`config.mk`:
```
export PLATFORM = asap7
export DESIGN_NAME = apb_multi_slave_resp24
export DESIGN_NICKNAME = d
export VERILOG_FILES = /design/src/rtl/apb_multi_slave_resp24_pkg.sv /design/src/rtl/apb_multi_slave_resp24_reg_bank.sv /design/src/rtl/apb_multi_slave_resp24.sv
export SDC_FILE = /design/constraint.sdc
export NUM_CORES = 2
export LEC_CHECK = 0
export ABC_AREA = 1
export BUFFER_PORTS_ARGS = -buffer_cell BUFx4_ASAP7_75t_R
export CAP_MARGIN = 25
export CELL_PAD_IN_SITES_DETAIL_PLACEMENT = 0
export CELL_PAD_IN_SITES_GLOBAL_PLACEMENT = 1
export CORE_MARGIN = 3
export CORE_UTILIZATION = 52
export CORNER = TC
export CTS_CLUSTER_DIAMETER = 10
export CTS_CLUSTER_SIZE = 28
export DETAILED_ROUTE_END_ITERATION = 7
export PLACE_DENSITY_LB_ADDON = 0.3
export SLEW_MARGIN = 0
export SYNTH_ARGS = -nofsm -noshare
export SYNTH_HDL_FRONTEND = slang
export SYNTH_SLANG_ARGS = --single-unit
```
`constraint.sdc`:
```
# times in ps, capacitances in fF
create_clock -name pclock24 -period 410 [get_ports pclock24]
set_clock_uncertainty 15 [all_clocks]
set_input_delay 20.5 -clock pclock24 [delete_from_list [all_inputs] [get_ports pclock24]]
set_output_delay 20.5 -clock pclock24 [all_outputs]
set_load 5 [all_outputs]
```
`src/rtl/apb_multi_slave_resp24_pkg.sv`:
```
// Shared types and helpers for the multi-channel APB3 slave responder.
package apb_slave_pkg24;

  typedef enum logic {
    IDLE   = 1'b0,
    ACCESS = 1'b1
  } state_t;

  localparam int PROTO_MULTI   = 0;
  localparam int PROTO_NOSETUP = 1;
  localparam int PROTO_MIDACC  = 2;

  localparam int SEL_MAX = 32;

  // Isolates the lowest set bit of a select vector (two's-complement trick).
  function automatic logic [SEL_MAX-1:0] onehot_lowest24(input logic [SEL_MAX-1:0] v);
    return v & (~v + 32'd1);
  endfunction

endpackage

```
`src/rtl/apb_multi_slave_resp24_reg_bank.sv`:
```
// One slave's register bank: single write port, asynchronous read, cleared on reset.
module apb_reg_bank24
  import apb_slave_pkg24::*;
#(
  parameter int DEPTH24 = 16,
  parameter int WIDTH24 = 32
) (
  input  logic                       clk,
  input  logic                       rst_n,
  input  logic                       we,
  input  logic [$clog2(DEPTH24)-1:0] waddr,
  input  logic [WIDTH24-1:0]         wdata,
  input  logic [$clog2(DEPTH24)-1:0] raddr,
  output logic [WIDTH24-1:0]         rdata
);

  logic [WIDTH24-1:0] mem_r [DEPTH24];

  // Storage array with write port
  always_ff @(posedge clk or negedge rst_n) begin
    if (!rst_n) begin
      for (int i = 0; i < DEPTH24; i++) begin
        mem_r[i] <= '0;
      end
    end else if (we) begin
      mem_r[waddr] <= wdata;
    end
  end

  assign rdata = mem_r[raddr];

endmodule

```
`src/rtl/apb_multi_slave_resp24.sv`:
```
// Reactive APB3 slave for NUM_SLAVES24 select lines, each backed by its own register bank,
// with programmable wait states, address-error responses and sticky protocol-violation flags.
module apb_multi_slave_resp24
  import apb_slave_pkg24::*;
#(
  parameter int NUM_SLAVES24   = 4,
  parameter int PADDR_WIDTH24  = 32,
  parameter int PWDATA_WIDTH24 = 32,
  parameter int PRDATA_WIDTH24 = 32,
  parameter int DEPTH24        = 16,
  parameter int MAX_WAIT24     = 15,
  localparam int WW24          = $clog2(MAX_WAIT24 + 1)
) (
  input  logic                      pclock24,
  input  logic                      preset24,
  input  logic [PADDR_WIDTH24-1:0]  paddr24,
  input  logic                      prwd24,
  input  logic [PWDATA_WIDTH24-1:0] pwdata24,
  input  logic [NUM_SLAVES24-1:0]   psel24,
  input  logic                      penable24,
  input  logic [WW24-1:0]           wait_cfg24,
  output logic [PRDATA_WIDTH24-1:0] prdata24,
  output logic                      pready24,
  output logic                      pslverr24,
  output logic [2:0]                proto_err24
);

  localparam int AW = $clog2(DEPTH24);
  localparam int IW = (NUM_SLAVES24 > 1) ? $clog2(NUM_SLAVES24) : 1;
  localparam logic [PADDR_WIDTH24-1:0] ADDR_LIMIT = PADDR_WIDTH24'(DEPTH24 * 4);
  localparam logic [WW24-1:0] WAIT_CAP = WW24'(MAX_WAIT24);

  state_t                    state_r;
  logic [IW-1:0]             idx_r;
  logic [PADDR_WIDTH24-1:0]  addr_r;
  logic [NUM_SLAVES24-1:0]   sel_r;
  logic                      write_r;
  logic [PWDATA_WIDTH24-1:0] wdata_r;
  logic [WW24-1:0]           cnt_r;
  logic                      aerr_r;

  logic [SEL_MAX-1:0]        low_s;
  logic [IW-1:0]             low_idx_s;
  logic                      multi_s;
  logic                      addr_err_s;
  logic [WW24-1:0]           wait_eff_s;
  logic [IW-1:0]             rd_idx_s;
  logic [AW-1:0]             rd_word_s;
  logic [PWDATA_WIDTH24-1:0] rd_data_s;
  logic                      commit_s;
  logic [PWDATA_WIDTH24-1:0] bank_rdata_s [NUM_SLAVES24];

  // Setup-phase decode: selected channel, error classification and read addressing
  always_comb begin
    low_s      = onehot_lowest24(SEL_MAX'(psel24));
    multi_s    = (|psel24) && (low_s != SEL_MAX'(psel24));
    low_idx_s  = '0;
    for (int i = 0; i < NUM_SLAVES24; i++) begin
      low_idx_s = low_idx_s | (low_s[i] ? IW'(i) : IW'(0));
    end
    addr_err_s = (paddr24[1:0] != 2'b00) || (paddr24 >= ADDR_LIMIT);
    wait_eff_s = (wait_cfg24 > WAIT_CAP) ? WAIT_CAP : wait_cfg24;
    case (state_r)
      IDLE: begin
        rd_idx_s  = low_idx_s;
        rd_word_s = paddr24[AW+1:2];
      end
      ACCESS: begin
        rd_idx_s  = idx_r;
        rd_word_s = addr_r[AW+1:2];
      end
      default: begin
        rd_idx_s  = idx_r;
        rd_word_s = addr_r[AW+1:2];
      end
    endcase
    rd_data_s = bank_rdata_s[rd_idx_s];
    commit_s  = (state_r == ACCESS) && pready24 && (|psel24) && write_r && !aerr_r;
  end

  for (genvar g = 0; g < NUM_SLAVES24; g++) begin : g_bank
    apb_reg_bank24 #(
      .DEPTH24 (DEPTH24),
      .WIDTH24 (PWDATA_WIDTH24)
    ) u_bank (
      .clk   (pclock24),
      .rst_n (preset24),
      .we    (commit_s && (idx_r == IW'(g))),
      .waddr (addr_r[AW+1:2]),
      .wdata (wdata_r),
      .raddr (rd_word_s),
      .rdata (bank_rdata_s[g])
    );
  end

  // Transfer FSM with registered response outputs
  always_ff @(posedge pclock24 or negedge preset24) begin
    if (!preset24) begin
      state_r     <= IDLE;
      idx_r       <= '0;
      addr_r      <= '0;
      sel_r       <= '0;
      write_r     <= 1'b0;
      wdata_r     <= '0;
      cnt_r       <= '0;
      aerr_r      <= 1'b0;
      prdata24    <= '0;
      pready24    <= 1'b0;
      pslverr24   <= 1'b0;
      proto_err24 <= 3'b000;
    end else begin
      case (state_r)
        IDLE: begin
          if ((|psel24) && !penable24) begin
            idx_r     <= low_idx_s;
            addr_r    <= paddr24;
            sel_r     <= psel24;
            write_r   <= prwd24;
            wdata_r   <= pwdata24;
            cnt_r     <= wait_eff_s;
            aerr_r    <= addr_err_s;
            pready24  <= (wait_eff_s == WW24'(0));
            pslverr24 <= (wait_eff_s == WW24'(0)) && addr_err_s;
            prdata24  <= ((wait_eff_s == WW24'(0)) && !prwd24 && !addr_err_s) ?
                         PRDATA_WIDTH24'(rd_data_s) : '0;
            if (multi_s) begin
              proto_err24[PROTO_MULTI] <= 1'b1;
            end
            state_r   <= ACCESS;
          end else if (penable24) begin
            proto_err24[PROTO_NOSETUP] <= 1'b1;
          end
        end
        ACCESS: begin
          if (!(|psel24)) begin
            // Master abandoned the transfer: no write, no response.
            proto_err24[PROTO_MIDACC] <= 1'b1;
            pready24  <= 1'b0;
            pslverr24 <= 1'b0;
            prdata24  <= '0;
            state_r   <= IDLE;
          end else begin
            if ((psel24 != sel_r) || (paddr24 != addr_r)) begin
              proto_err24[PROTO_MIDACC] <= 1'b1;
            end
            if (pready24) begin
              pready24  <= 1'b0;
              pslverr24 <= 1'b0;
              prdata24  <= '0;
              state_r   <= IDLE;
            end else begin
              cnt_r <= cnt_r - WW24'(1);
              if (cnt_r == WW24'(1)) begin
                pready24  <= 1'b1;
                pslverr24 <= aerr_r;
                prdata24  <= (aerr_r || write_r) ? '0 : PRDATA_WIDTH24'(rd_data_s);
              end
            end
          end
        end
        default: begin
          state_r <= IDLE;
        end
      endcase
    end
  end

endmodule

```
==> results.cfg <==
[status]
status = finished with violations
violations = negative setup slack

[drt]
vias_per_cell = 8.87
vias = 159000
drtPass1Iterations = 6
dr.first_iter.drc_count = 4440
wl_mm = 63.5
wl_m3_mm = 31.3
wl_per_cell_um = 3.55
ant_nets = 0
m4_length_mm = 11.7
m2_length_mm = 19.0
drc = 0

[final_layout]
nets = 17200
final_common_cell = AO21x1
syn2layout_area_growth_pct = 15.4
drive_gt1_share_pct = 14.3
fin_area_sq_mm = 0.00222
fill_cells = 19600
layout_common_cells = 2,569 x AO21x1, 2,294 x OR3x1, 2,162 x DFFASRHQNx1, 2,162 x TIEHIx1, 2,107 x NAND2x1
diodes = 0

[floorplanning]
chipHeight_um = 66.8
core_area_sq_mm = 0.00367
die_w_um = 66.8
std_cell_rows = 224
initial_utilization_pct = 52.4
ios = 113
die_area_sq_mm = 0.00446

[critical_path]
crit_family = compound AO/OA/AOI/OAI gates
path_class = reg -> reg
r2r_end = prdata24[21]
arrival_ps = 523
cp_data_required_time_ps = 499
cp_num_cells = 13
reg2regPathDepth = 13
cp_slowest_stage_delay_ps = 64
startpoint = state_r
crit_path_end_kind = flip-flop
crit_chain = BUFx6f > OAI21x1 > BUFx6f > INVx8 > BUFx6f > BUFx24 > AOI21x1 > OAI21x1 > AOI21x1 > OAI21x1 > OAI21x1 > OAI21x1 > OAI21x1
crit_slowest_cell = DFFASRHQNx1
endpoint = prdata24[21]
ff2ff_setup_slack_ps = -25
critPathMaxFanout = 47
worst-path-buf-inv = 5
reg2reg_from = state_r
start_kind = flip-flop
critPathMostFrequentCell = OAI21x1

[power_and_ir_drop]
p_leak_nw = 1890
power_density_mw_per_mm2 = 14000
internal_power_mw = 16.6
combPwrFrac_pct = 58.5
power.net_switching_mw = 14.5
p_clk_share_pct = 20.3
switching_share_pct = 46.7
power_frac_seq_pct = 21.1
ir_worst_vdd_mv = 10.4

[clock_network]
h-tree-depth = 4
cts_buffers = 140
clock-sinks = 2162
clk_latency_ps = 130
cts_root_buffer = BUFx16f
clockBufferDepth = 4
clk_pin_slew_ps = 16
cts_tree = built

[timing]
period_share_pct = 106
holdWs_ps = 20.8
fmax_ghz = 2.30
drv_slew = 0
worst_pin_slew_ps = 314
max_slew_margin_pct = 1.73
rsz0062_at_grt = yes
hold_viol_final = 0
setup_viol_count_final = 51
fin_ws_ps = -24.8
post-route-min-period_ps = 435

[place]
globalplace.congestion = 0.606
hpwl_mm = 37.5
place_area_sq_mm = 0.00207
port-buffer-count = 112

[min_path]
hp-class = in -> async

[yosys]
ys_ff_latch = 2162
synthFlopType = DFFASRHQNx1
synth_cells = 14500
yosysSeqAreaShare_pct = 42.6
avgSynthCellArea_sq_um = 0.133
synth_area_sq_mm = 0.00192
synth-async-reset-ratio_pct = 100
ys_types = 29
yosysWarnings = 1

[global_route]
grt_pass1_wl_mm = 88.3
grt_use_total_pct = 16.2
gr-total-overflow = 0
grt_max_degree = 129
grt_pass1_vias = 131000

[flow_run]
max_cap_viol_count = 0
[synthesized netlist by cell type (all sizes together), types with 31 or more instances]
cell type  instances  area share (%)
NAND2           2108             9.6
INV              661             1.5
OAI21           1258             7.6
OR3             2294              10
NOR2             608             2.8
OA21             146            0.77
AND2              42            0.19
XNOR2             36            0.30
AO21            2572              12
AOI21            864             5.2
AND3              31            0.14
BUF             1650             6.5
DFFASRHQN       2162              43
AOI211            56            0.51
[worst reg2reg max path, stage delays in order (launching register included)]
cell         delay, ps
DFFASRHQNx1         64
BUFx6f              29
OAI21x1             29
BUFx6f              28
INVx8                9
BUFx6f              22
BUFx24              31
AOI21x1             83
OAI21x1             18
AOI21x1             18
OAI21x1             18
OAI21x1             20
OAI21x1             13
OAI21x1             14
[through the flow]
stage | setup slack (ps) | cells | util (%) | total power [mW] | TNS (ps)
2_1_floorplan | 35.2 | 16700 | - | 19.3 | 0
3_3_place_gp | -26.2 | 17000 | 56.4 | 23.4 | -367
3_5_place_dp | -23.6 | 17000 | 56.4 | 23.4 | -411
4_1_cts | -7.44 | 17800 | 59.8 | 30.1 | -105
5_1_grt | -25.7 | 17900 | 60.4 | 31.7 | -725
6_report | -24.8 | 17900 | 60.4 | 31.1 | -471
[state kept, by name, indices dropped and copies added (netlist names)]
signal               flops
pslverr24                1
addr_r                  32
prdata24                32
g_bank.u_bank.mem_r   2048
cnt_r                    4
sel_r                    4
write_r                  1
aerr_r                   1
proto_err24              3
idx_r                    2
state_r                  1
wdata_r                 32
pready24                 1
[area by class of cell]
type                    count  area, sq um  share of cell area, %
multi-input cells       10000          952                   42.9
flip-flops and latches   2162          820                   36.9
repair buffers           1942          224                   10.1
tie cells                2162         94.6                   4.26
clock buffers             168         64.4                   2.90
inverters                 661         30.9                   1.39
well taps                 674         19.7                  0.886
clock inverters            76         13.7                  0.619
[worst min-delay path by stage]
| stage | slack, ps | from | endpoint | cells past startpoint |
|---|---|---|---|---|
| 2_1_floorplan | -16 | preset24 | addr_r[0] | 0 |
| 3_3_place_gp | 20 | preset24 | g_bank[2].u_bank.mem_r[89] | 1 |
| 3_5_place_dp | 21 | preset24 | g_bank[2].u_bank.mem_r[89] | 1 |
| 4_1_cts | 0.2 | paddr24[5] | addr_r[5] | 8 |
| 5_1_grt | 17 | paddr24[5] | addr_r[5] | 8 |
| 6_report | 21 | preset24 | g_bank[0].u_bank.mem_r[350] | 6 |
[what timing repair did]
item | in CTS | in global routing
cloned | 5 | 24
pin swaps | 12 | 96
endpoints found under the setup margin | 57 | 658
hold buffers | 532 | 0
hold endpoints to repair | 1766 | 0
setup buffers | 23 | 69
[power by group through the flow]
stage               clock [mW]  sequential (mW)  combinational, mW
finish                    6.32             6.57               18.2
global route              6.47             6.58               18.7
CTS                       6.28             6.56               17.3
detailed placement           0             6.70               16.8
global placement             0             6.70               16.7
floorplan                    0             6.55               12.8
[logic make-up (layout without fill, tap and decap cells)]
group | after synthesis | in the layout | synth area share [%]
other cells | 1 | 2162 | 0.00227
compound gates | 4901 | 4901 | 25.9
buf+inv | 2311 | 2847 | 7.96
simple gates | 5103 | 5103 | 23.2
xor+xnor | 36 | 36 | 0.300
flops | 2162 | 2162 | 42.6
[metal layers]
layer / track usage (%) / vias up / part of all wire [%]
M1: - / 51700 / -
M2: 37.9 / 89600 / 30
M3: 33.2 / 16400 / 49
M4: 5.40 / 1011 / 18
M5: 2.34 / 40 / 2.2
M6: 0 / 2 / 0.074
M7: 0 / - / 0
(Power assumes the default switching activity.)
